### config.mk
export PLATFORM = ihp-sg13g2
export DESIGN_NAME = word_unpack
export DESIGN_NICKNAME = d
export VERILOG_FILES = /design/src/rtl/edge_pkg.sv /design/src/rtl/line_pos_counter.sv /design/src/rtl/word_unpack.sv
export SDC_FILE = /design/constraint.sdc
export NUM_CORES = 1
export LEC_CHECK = 0
export ABC_CLOCK_PERIOD_IN_PS = 3700
export BUFFER_PORTS_ARGS = -buffer_cell sg13g2_buf_4
export CAP_MARGIN = 20
export CORE_MARGIN = 35
export CORE_UTILIZATION = 30
export DETAILED_ROUTE_END_ITERATION = 10
export PLACE_DENSITY_LB_ADDON = 0.08
export SETUP_SLACK_MARGIN = 0.15
export SLEW_MARGIN = 10
export SYNTH_ARGS = -nofsm -noshare
export SYNTH_HDL_FRONTEND = slang
export SYNTH_HIERARCHICAL = 1
export SYNTH_SLANG_ARGS = --single-unit
export TNS_END_PERCENT = 30
### constraint.sdc
create_clock -name clk -period 3.7 [get_ports clk]
set_clock_uncertainty 0.2 [all_clocks]
set_input_delay 0.74 -clock clk [delete_from_list [all_inputs] [get_ports clk]]
set_output_delay 0.74 -clock clk [all_outputs]
set_load 0.03 [all_outputs]
### src/rtl/edge_pkg.sv
// Shared widths, unpack state encoding and byte-select helper
// for the pixel-stream edge blocks.
package edge_pkg;

    localparam int PIX_W        = 8;
    localparam int WORD_W       = 32;
    localparam int PIX_PER_WORD = 4;
    localparam int IDX_W        = $clog2(PIX_PER_WORD);

    typedef enum logic {
        ST_EMPTY,
        ST_HOLD
    } unpack_state_t;

    // Slot order is reversed by inverting the 2-bit index.
    function automatic logic [PIX_W-1:0] pick_pix(
        input logic [WORD_W-1:0] w,
        input logic [IDX_W-1:0]  idx,
        input logic              lsb_first
    );
        logic [IDX_W-1:0] slot;
        slot = lsb_first ? idx : ~idx;
        return w[slot*PIX_W +: PIX_W];
    endfunction

endpackage

### src/rtl/line_pos_counter.sv
// Pixel position within an image line; wraps after the last
// pixel of the line.
module line_pos_counter #(
    parameter int LINE_PIXELS = 640,
    parameter int POS_W       = $clog2(LINE_PIXELS)
) (
    input  logic             clk,
    input  logic             rst_n,
    input  logic             inc,
    output logic [POS_W-1:0] pos,
    output logic             last
);

    assign last = (pos == POS_W'(LINE_PIXELS - 1));

    always_ff @(posedge clk or negedge rst_n) begin
        if (!rst_n) begin
            pos <= '0;
        end else if (inc) begin
            pos <= last ? '0 : pos + POS_W'(1);
        end
    end

endmodule

### src/rtl/word_unpack.sv
// Splits 32-bit words into a stream of 8-bit pixels, one per cycle.
// Optional line-end flag built with WORD_UNPACK_LINE_CNT_EN.
module word_unpack
    import edge_pkg::*;
#(
    parameter int LINE_PIXELS = 640,
    parameter bit LSB_FIRST   = 1
) (
    input  logic              clk,
    input  logic              rst_n,
    input  logic              word_valid,
    input  logic [WORD_W-1:0] word_in,
    output logic              word_ready,
    output logic              pix_valid,
    output logic [PIX_W-1:0]  pix_data,
    input  logic              pix_ready,
    output logic              pix_eol
);

    if ((LINE_PIXELS % PIX_PER_WORD) != 0 || LINE_PIXELS < PIX_PER_WORD) begin : g_bad_cfg
        $error("LINE_PIXELS must be a multiple of 4 and >= 4");
    end

    unpack_state_t     state_q, state_d;
    logic [IDX_W-1:0]  idx_q, idx_d;
    logic [WORD_W-1:0] word_q, word_d;
    logic              last_idx;
    logic              pix_xfer;
    logic              word_xfer;

    assign last_idx   = (idx_q == IDX_W'(PIX_PER_WORD - 1));
    assign pix_valid  = (state_q == ST_HOLD);
    // Refill path from pix_ready lets the next word land with no bubble.
    assign word_ready = (state_q == ST_EMPTY) || (last_idx && pix_ready);
    assign pix_data   = pick_pix(word_q, idx_q, LSB_FIRST);
    assign pix_xfer   = pix_valid && pix_ready;
    assign word_xfer  = word_valid && word_ready;

    always_ff @(posedge clk or negedge rst_n) begin
        if (!rst_n) begin
            state_q <= ST_EMPTY;
            idx_q   <= '0;
            word_q  <= '0;
        end else begin
            state_q <= state_d;
            idx_q   <= idx_d;
            word_q  <= word_d;
        end
    end

    always_comb begin
        state_d = state_q;
        idx_d   = idx_q;
        word_d  = word_q;
        case (state_q)
            ST_EMPTY: begin
                if (word_xfer) begin
                    word_d  = word_in;
                    idx_d   = '0;
                    state_d = ST_HOLD;
                end
            end
            ST_HOLD: begin
                if (pix_xfer) begin
                    if (!last_idx) begin
                        idx_d = idx_q + IDX_W'(1);
                    end else if (word_xfer) begin
                        word_d = word_in;
                        idx_d  = '0;
                    end else begin
                        idx_d   = '0;
                        state_d = ST_EMPTY;
                    end
                end
            end
            default: begin
                state_d = ST_EMPTY;
                idx_d   = '0;
            end
        endcase
    end

`ifdef WORD_UNPACK_LINE_CNT_EN
    localparam int POS_W = $clog2(LINE_PIXELS);

    logic [POS_W-1:0] line_pos;
    logic             line_last;

    line_pos_counter #(
        .LINE_PIXELS (LINE_PIXELS),
        .POS_W       (POS_W)
    ) u_line_pos (
        .clk   (clk),
        .rst_n (rst_n),
        .inc   (pix_xfer),
        .pos   (line_pos),
        .last  (line_last)
    );

    assign pix_eol = pix_valid && line_last;
`else
    assign pix_eol = 1'b0;
`endif

endmodule

==> impl_metrics.json, run 1 <==
{
  "maximum_buffer_depth_of_the_clock_tree": 2,
  "metal3_usage": 0.0549,
  "global_route.overflow_total": 0,
  "route.final.wire_length_mm": 6.08,
  "cts_tree": "built",
  "initial_core_util": 0.311,
  "p_leak_nw": 373,
  "final_common_cell": "sg13g2_buf_4",
  "antenna_cells": 0,
  "gate_count_after_technology_mapping": 97,
  "dieArea_mm2": 0.0281,
  "post-cts-setup-buffer-count": 0,
  "placement.cell_area_mm2": 0.00347,
  "power-per-cell-area_mw_per_mm2": 411,
  "final.hold.worst_slack_ns": 0.118,
  "number_of_vias_in_the_routed_layout": 945,
  "crit_type": "reg2out",
  "grt_util_metal4": 0,
  "timing_worst_slew_pin_value_ns": 0.274,
  "fin_crit_ns": 2.10,
  "die_h_um": 168,
  "post_synth_xor_area_fraction": 0,
  "vdd_ir_drop_max_uv": 1800,
  "outcome": "finished clean",
  "timing_max_transition_violations_final": 0,
  "detail_route.iter0.violations": 26,
  "tritoncts.num_buffers": 9,
  "synth.largest_area_cell": "sg13g2_dfrbpq_1",
  "worst-path-max-fanout": 7,
  "synth_compound_gate_area_share": 0.0177,
  "synth_cell_types": 17,
  "grt_pass1_wl_mm": 8.84,
  "start_kind": "flip-flop",
  "ant_nets": 0,
  "layout.cell_area.non_filler_mm2": 0.00363,
  "detailed_place_hpwl_mm": 4.87,
  "detail_route.drc_violations": 0,
  "nets": 195,
  "timing.fmax_mhz": 476,
  "path_cells": "buf_1, mux4_1, buf_4",
  "grt-busiest-layer": "Metal2",
  "floorplan.tapcells": 0,
  "wl_metal2_mm": 3.05,
  "combinational_family_with_the_most_area_after_synthesis": "multiplexers",
  "post-place-cells": 148,
  "maximum_number_of_pins_on_one_net_before_global_route_repair": 9,
  "post_synthesis_sequential_area_ratio": 0.598,
  "grt_pass1_vias": 1131,
  "ctsRootBufferMaster": "sg13g2_buf_4",
  "gp_routability_congestion": 0.501,
  "number_of_buffer_cells_added_on_primary_ports": 45,
  "initial_antenna_violation_count": 0,
  "setup-tns-final_ns": 0,
  "required_ns": 2.76,
  "slew_headroom": 0.891,
  "netlist_area_mm2": 0.00287,
  "postLayoutSetupSlackWorst_ns": 1.60,
  "resize_count_post_cts": 0,
  "timing.critical_path.slowest_stage_cell": "sg13g2_mux4_1",
  "h-tree-depth": 3,
  "post-place-ws_ns": 1.57,
  "placement_rows": 25,
  "synth.avg_cell_area_um2": 29.6,
  "min_path_type": "reg2reg",
  "drv_fanout": 0,
  "synth-simple-area-share": 0.0228,
  "max_stage_delay_ns": 0.31,
  "final-setup-viol-count": 0,
  "drt_pass1_iterations": 4,
  "io_pins": 47,
  "cts.clk_slew.worst_paths_ns": 0.04,
  "total_track_usage": 0.0311,
  "metal2_use_gr": 0.0711,
  "synth.top_cell.area_share": 0.598,
  "core_region_area_mm2": 0.00921,
  "die_w_um": 168,
  "synth_net_count": 133,
  "fin_crit_sh": 0.568,
  "end_kind": "primary output",
  "worstPathArrival_ns": 1.16,
  "worst_skew_pair.late_latency_ns": 0.23,
  "stdcell_count": 162,
  "cts.hold.buffers_added": 0,
  "synth_seq_cells": 35,
  "synth.area.top_cells": "sg13g2_dfrbpq_1 (60%), sg13g2_mux2_1 (20%), sg13g2_mux4_1 (11%), sg13g2_buf_8 (2.5%), sg13g2_buf_16 (1.6%)",
  "mostFrequentLayoutCells": "sg13g2_buf_4 (54), sg13g2_dfrbpq_1 (35), sg13g2_mux2_1 (32), sg13g2_buf_1 (12), sg13g2_mux4_1 (8)",
  "layout-drive-gt1-share": 0.340,
  "grt_setup_unrepaired": "no",
  "detailroute.wirelength.metal4_um": 21,
  "timing.final.hold_violations": 0,
  "avgRoutedWirePerCell_um": 37.5,
  "synthToLayoutAreaGrowth_pct": 26.7,
  "synth.yosys.warnings": 3,
  "vias_per_instance": 5.83,
  "drv_cap": 0,
  "metal3_length_mm": 3.01,
  "tritoncts_num_sinks": 35,
  "post_synthesis_mux_area_share": 0.309
}
## critical path: cells and delay by family (launching register included)
kind                   cells  cell delay (ns)
DFF                        1             0.24
buffers and inverters      2             0.38
muxes                      1             0.31
## state kept, by name, indices dropped and copies added, names as in the netlist
signal and cells:
word_q 32, pix_valid 1, idx_q 2
## power by group
part           switching (mW)  internal [mW]
clock                  0.0912         0.0930
combinational           0.191          0.287
sequential             0.0690          0.760
## metrics by stage
step	util	power [mW]
after global placement	0.377	1.32
final	0.394	1.49
after CTS	0.394	1.52
after detailed placement	0.377	1.33
after floorplan	-	1.16
after global routing	0.394	1.57
## cell families after synthesis
logic type,Yosys count
AND/OR/NAND/NOR,8
flip-flops,35
multiplexers,40
buffers and inverters,8
other,1
AO/OA/AOI/OAI,5
## Yosys cell counts
cell and number:
sg13g2_a21oi_2 1, sg13g2_buf_1 1, sg13g2_buf_16 1, sg13g2_buf_8 3, sg13g2_nand3_1 1, sg13g2_buf_2 1
sg13g2_a21oi_1 1, sg13g2_mux4_1 8, sg13g2_inv_1 2, sg13g2_dfrbpq_1 35, sg13g2_tielo 1, sg13g2_nor2b_1 1
sg13g2_mux2_1 32, sg13g2_o21ai_1 3, sg13g2_nand4_1 1, sg13g2_nor2_1 1, sg13g2_nand2_1 4
## layout make-up
class                   instances  area [µm²]
multi-input cells              53        1000
inverters                       2        10.9
tie cells                       1        7.26
clock buffers                   9         131
repair buffers                 57         740
fillers                       559        5580
flip-flops and latches         35        1710
clock inverters                 5        27.2
## layer usage
| metal | vias up | share of wire |
|---|---|---|
| Metal5 | - | 0 |
| Metal3 | 4 | 0.50 |
| Metal1 | 520 | - |
| Metal4 | 0 | 0.0035 |
| Metal2 | 421 | 0.50 |
## final timing paths
check,startpoint,end,slack (ns),cells after the start
max in group asynchronous,rst_n,word_q[31],2.47,2
worst min-delay path,word_q[8],word_q[8],0.12,1
worst max-delay path,idx_q[0],pix_data[5],1.60,3
worst max register to register,idx_q[1],word_q[19],2.17,5
worst min register to register,word_q[8],word_q[8],0.12,1
min in group asynchronous,rst_n,word_q[29],0.53,1
No activity file was read; power rests on OpenSTA's default activity.
==> run 2, diff against run 1 <==
--- a/config.mk
+++ b/config.mk
@@ -5,7 +5,8 @@
 export SDC_FILE = /design/constraint.sdc
 export NUM_CORES = 1
 export LEC_CHECK = 0
-export ABC_CLOCK_PERIOD_IN_PS = 3700
+export ABC_AREA = 1
+export ABC_CLOCK_PERIOD_IN_PS = 1700
 export BUFFER_PORTS_ARGS = -buffer_cell sg13g2_buf_4
 export CAP_MARGIN = 20
 export CORE_MARGIN = 35
==> constraint.sdc (replaced) <==
create_clock -name clk -period 1.7 [get_ports clk]
set_clock_uncertainty 0.2 [all_clocks]
set_input_delay 0.34 -clock clk [delete_from_list [all_inputs] [get_ports clk]]
set_output_delay 0.34 -clock clk [all_outputs]
set_load 0.03 [all_outputs]
==> impl_metrics.json, run 2 <==
{
  "outcome": "finished clean",
  "final-setup-viol-count": 0,
  "worst_hold_path.endpoint": "word_q[22]",
  "synth-simple-area-share": 0.383,
  "synth.top_cell.area_share": 0.502,
  "synth.area.top_cells": "sg13g2_dfrbpq_1 (50%), sg13g2_nand2_2 (11%), sg13g2_nand4_1 (10%), sg13g2_nand2_1 (9.8%), sg13g2_nand2b_1 (4.8%)",
  "regToRegSetupSlack_ns": 0.35,
  "required_ns": 1.16,
  "ys.flop_type": "sg13g2_dfrbpq_1",
  "initial_antenna_violation_count": 0,
  "power-per-cell-area_mw_per_mm2": 803,
  "nets": 315,
  "drv_fanout": 0,
  "synth.largest_area_cell": "sg13g2_dfrbpq_1",
  "die_h_um": 177,
  "detailed_place_hpwl_mm": 6.66,
  "worst_skew_pair.late_latency_ns": 0.22,
  "detail_route.drc_violations": 0,
  "power.total_mw": 3.41,
  "detail_route.iter0.violations": 37,
  "top_register": "word_q",
  "cts_tree": "built",
  "initial_core_util": 0.314,
  "tritoncts_num_sinks": 35,
  "timing_worst_slew_pin_value_ns": 0.235,
  "die_w_um": 177,
  "post-place-cells": 266,
  "ctsRootBufferMaster": "sg13g2_buf_4",
  "cts.hold.buffers_added": 0,
  "core_region_area_mm2": 0.0109,
  "grt_pass1_wl_mm": 12.0,
  "timing_max_transition_violations_final": 0,
  "end_kind": "primary output",
  "io_pins": 47,
  "vdd_ir_drop_max_uv": 9030,
  "vias_per_instance": 5.82,
  "synth.avg_cell_area_um2": 16.5,
  "synthToLayoutAreaGrowth_pct": 24.6,
  "synth_seq_cells": 35,
  "grt_setup_unrepaired": "yes",
  "drv_cap": 0,
  "worst-path-max-fanout": 6,
  "yosys-top-cells-count": "sg13g2_nand2_1 (46), sg13g2_dfrbpq_1 (35), sg13g2_nand2_2 (33)",
  "number_of_vias_in_the_routed_layout": 1642,
  "post_synthesis_sequential_area_ratio": 0.502,
  "maximum_buffer_depth_of_the_clock_tree": 2,
  "ant_nets": 0,
  "most_common_cell_in_the_netlist": "sg13g2_nand2_1",
  "antenna_cells": 0,
  "placement.cell_area_mm2": 0.00404,
  "grt_pass1_vias": 1786,
  "worst_hold_path_stage_count": 3,
  "cp.buffers_inverters": 3,
  "worstPathArrival_ns": 0.94,
  "mostFrequentLayoutCells": "sg13g2_buf_4 (53), sg13g2_nand2_1 (45), sg13g2_nand2_2 (34), sg13g2_dfrbpq_1 (34), sg13g2_nand4_1 (32)",
  "gp_routability_congestion": 0.496,
  "synth_net_count": 243,
  "layout-drive-gt1-share": 0.351,
  "tritoncts.num_buffers": 9,
  "post_synth_xor_area_fraction": 0,
  "total_track_usage": 0.0356,
  "setup-tns-final_ns": 0,
  "fin_crit_sh": 0.870,
  "post_synthesis_mux_area_share": 0,
  "synth_compound_gate_area_share": 0.0334,
  "min_path_type": "in2reg",
  "avgRoutedWirePerCell_um": 28.9,
  "final.hold.worst_slack_ns": 0.0829,
  "timing.fmax_mhz": 676,
  "drt_pass1_iterations": 4,
  "route.final.wire_length_mm": 8.14,
  "combinational_family_with_the_most_area_after_synthesis": "simple AND/OR/NAND/NOR gates",
  "slew_headroom": 0.906,
  "maximum_number_of_pins_on_one_net_before_global_route_repair": 9,
  "gate_count_after_technology_mapping": 207,
  "crit_type": "reg2out",
  "timing.critical_path.slowest_stage_cell": "sg13g2_dfrbpq_2",
  "r2r_end": "word_q[18]",
  "layout.cell_area.non_filler_mm2": 0.00425,
  "global_route.overflow_total": 0,
  "max_stage_delay_ns": 0.23,
  "cts.clk_slew.worst_paths_ns": 0.05,
  "timing.final.hold_violations": 0,
  "critical_path.top_delay_family": "buffers and inverters",
  "final_common_cell": "sg13g2_buf_4",
  "synth.yosys.warnings": 3,
  "floorplan.tapcells": 0,
  "largest_register_ffs": 32,
  "stdcell_count": 282,
  "cp_depth": 6,
  "number_of_buffer_cells_added_on_primary_ports": 45,
  "fin_crit_ns": 1.48,
  "rr_worst_depth": 7,
  "dieArea_mm2": 0.0312,
  "p_leak_nw": 436,
  "start_kind": "flip-flop",
  "netlist_area_mm2": 0.00341,
  "placement_rows": 27,
  "h-tree-depth": 3,
  "path_cells": "inv_2, buf_2, nand2b_1, nand3_1, nand2_1, buf_4",
  "critical_path.reg2reg.startpoint": "idx_q[0]",
  "synth_cell_types": 16,
  "holdCritStartpoint": "word_in[22]"
}
[run 2: cells by family after synthesis]
logic type	after synthesis
other cells	1
compound gates	11
flops	35
simple gates	140
buf+inv	20
[run 2: tightest hold or removal path, stage by stage]
cell and delay [ns]:
sg13g2_buf_4 0.06, sg13g2_nand4_1 0.04, sg13g2_nand2_1 0.04
[run 2: worst max path at each step]
stage                    from           to
floorplan            idx_q[0]  pix_data[0]
global placement    pix_ready    word_q[2]
detailed placement  pix_ready   word_q[25]
CTS                  idx_q[1]  pix_data[0]
global route         idx_q[0]  pix_data[4]
finish               idx_q[0]  pix_data[4]
[run 2: routing by layer]
| layer | wire length, µm | global-route usage | up-vias |
|---|---|---|---|
| Metal1 | - | - | 881 |
| Metal4 | 34 | 0 | 2 |
| Metal2 | 4100 | 0.0814 | 743 |
| Metal3 | 4000 | 0.0628 | 16 |
| Metal5 | 4 | 0 | - |
[run 2: area by class of cell]
class	count	area, µm²
tie cells	1	7.26
inverters	4	27.2
fillers	708	6620
repair buffers	77	920
clock inverters	5	27.2
clock buffers	9	131
flip-flops and latches	35	1720
multi-input cells	151	1420
[run 2: metrics by stage]
stage / util / setup slack, ns
after floorplan: - / 0.447
after global placement: 0.371 / 0.249
after detailed placement: 0.371 / 0.212
after CTS: 0.389 / 0.150
after global routing: 0.391 / 0.134
final: 0.391 / 0.220
[run 2: repair_timing]
action | in CTS | in global routing
setup buffers | 1 | 1
gates resized for setup | 4 | 5
pin swaps | 2 | 0
endpoints found under the setup margin | 8 | 8
gates cloned | 0 | 0
[run 2: power breakdown]
| group | switching [mW] | internal (mW) |
|---|---|---|
| clock network | 0.204 | 0.203 |
| logic | 0.662 | 0.567 |
| registers | 0.161 | 1.62 |
==> run 3, diff against run 2 <==
==> constraint.sdc (replaced) <==
create_clock -name clk -period 1.7 [get_ports clk]
set_clock_uncertainty 0.2 [all_clocks]
set_input_delay 0.17 -clock clk [delete_from_list [all_inputs] [get_ports clk]]
set_output_delay 0.17 -clock clk [all_outputs]
set_load 0.03 [all_outputs]
==> impl_metrics.json, run 3 (synthesized netlist as in run 2, its figures left out) <==
{
  "stdcell_count": 315,
  "p_leak_nw": 414,
  "maximum_buffer_depth_of_the_clock_tree": 2,
  "n_fill_cell": 672,
  "critical_path.top_delay_family": "buffers and inverters",
  "largest_register_ffs": 32,
  "layout-drive-gt1-share": 0.292,
  "timing_max_transition_violations_final": 0,
  "core_region_area_mm2": 0.0109,
  "timing.critical_path.slowest_stage_cell": "sg13g2_dlygate4sd3_1",
  "timing.fmax_mhz": 684,
  "path_cells": "dlygate4sd3_1, buf_4, inv_1, nand2_2, nand3_1, buf_2, buf_1, nand2_2, nand2_1",
  "post-place-ws_ns": 0.374,
  "drt_pass1_iterations": 4,
  "grt_setup_unrepaired": "no",
  "tritoncts_num_sinks": 35,
  "synthToLayoutAreaGrowth_pct": 40.5,
  "grt_pass1_wl_mm": 13.0,
  "drv_cap": 0,
  "detailed_place_hpwl_mm": 6.69,
  "outcome": "finished clean",
  "postLayoutSetupSlackWorst_ns": 0.238,
  "gp_routability_congestion": 0.492,
  "crit_type": "in2reg",
  "grt_pass1_vias": 1883,
  "critPathLaunch": "pix_ready",
  "timing_worst_slew_pin_value_ns": 0.226,
  "number_of_buffer_cells_added_on_primary_ports": 45,
  "floorplan.tapcells": 0,
  "cp.buffers_inverters": 5,
  "antenna_cells": 0,
  "cts_tree": "built",
  "detail_route.drc_violations": 0,
  "top_register": "word_q",
  "holdCritStartpoint": "word_q[7]",
  "global_route.overflow_total": 0,
  "setup-tns-final_ns": 0,
  "required_ns": 1.60,
  "tritoncts.num_buffers": 9,
  "worst-path-max-fanout": 8,
  "vdd_ir_drop_max_uv": 6350,
  "mostFrequentLayoutCells": "sg13g2_buf_4 (54), sg13g2_nand2_1 (46), sg13g2_dlygate4sd3_1 (36), sg13g2_dfrbpq_1 (35), sg13g2_nand2_2 (33)",
  "ant_nets": 0,
  "ctsRootBufferMaster": "sg13g2_buf_4",
  "worst_skew_pair.late_latency_ns": 0.22,
  "cts.clk_slew.worst_paths_ns": 0.04,
  "placement.cell_area_mm2": 0.00402,
  "critical_path.reg2reg.startpoint": "idx_q[0]",
  "fin_crit_ns": 1.46,
  "number_of_vias_in_the_routed_layout": 1716,
  "path_common_cell": "sg13g2_nand2_2",
  "route.final.wire_length_mm": 8.50,
  "placement_rows": 27,
  "final_common_cell": "sg13g2_buf_4",
  "vias_per_instance": 5.45,
  "end_kind": "flip-flop",
  "final-setup-viol-count": 0,
  "detail_route.iter0.violations": 53,
  "layout.cell_area.non_filler_mm2": 0.00480,
  "dieArea_mm2": 0.0312,
  "post-place-cells": 264,
  "min_path_type": "reg2reg",
  "die_h_um": 177,
  "start_kind": "input pin",
  "io_pins": 47,
  "max_stage_delay_ns": 0.36,
  "worstPathArrival_ns": 1.37,
  "drv_fanout": 0,
  "timing.final.hold_violations": 0,
  "initial_core_util": 0.314,
  "initial_antenna_violation_count": 0,
  "power-per-cell-area_mw_per_mm2": 714,
  "fin_crit_sh": 0.860,
  "slew_headroom": 0.910,
  "nets": 348,
  "h-tree-depth": 3,
  "total_track_usage": 0.0380,
  "maximum_number_of_pins_on_one_net_before_global_route_repair": 9,
  "die_w_um": 177,
  "avgRoutedWirePerCell_um": 27.0,
  "utilization": 0.441
}
## run 3: cell type report
class                      instances  area (µm²)  share of cell area
sequential                        35        1710               0.358
timing repair buffer             110        1470               0.307
inverter                           4        23.6             0.00492
multi-input combinational        151        1420               0.296
clock buffer                       9         131              0.0272
clock inverter                     5        27.2             0.00568
tie                                1        7.26             0.00151
## run 3: where the power goes
part | internal (mW) | total [mW] | switching, mW
Clock | 0.203 | 0.403 | 0.200
Combinational | 0.583 | 1.24 | 0.658
Sequential | 1.62 | 1.78 | 0.166
Total | 2.40 | 3.43 | 1.02
## run 3: metrics by stage
step,total power [mW],hold WS [ns]
after floorplan,2.53,0.0633
after global placement,2.99,0.0749
after detailed placement,2.99,0.0804
after CTS,3.46,0.0925
after global routing,3.65,0.102
final,3.43,0.0894
## run 3: layer usage
metal	track usage	wire [µm]
Metal3	0.0642	3880
Metal4	0	62
Metal5	0	17
Metal2	0.0904	4530
## run 3: worst min-delay path, stage by stage, from the launching register on
cell and delay, ns:
sg13g2_dfrbpq_1 0.19, sg13g2_nand2_2 0.04, sg13g2_nand2_1 0.04
## run 3: worst paths after layout
path / to / depth (start not counted) / slack (ns)
max: word_q[8] / 9 / 0.24
min: word_q[7] / 2 / 0.09
max reg2reg: word_q[16] / 6 / 0.27
min reg2reg: word_q[7] / 2 / 0.09
max in group asynchronous: word_q[18] / 4 / 0.58
min in group asynchronous: pix_valid / 2 / 0.32
## run 3: repair_timing
item	CTS	global route
hold buffers	36	0
hold endpoints to repair	37	0
gates resized for setup	0	1
endpoints found under the setup margin	0	7
setup buffers	0	1
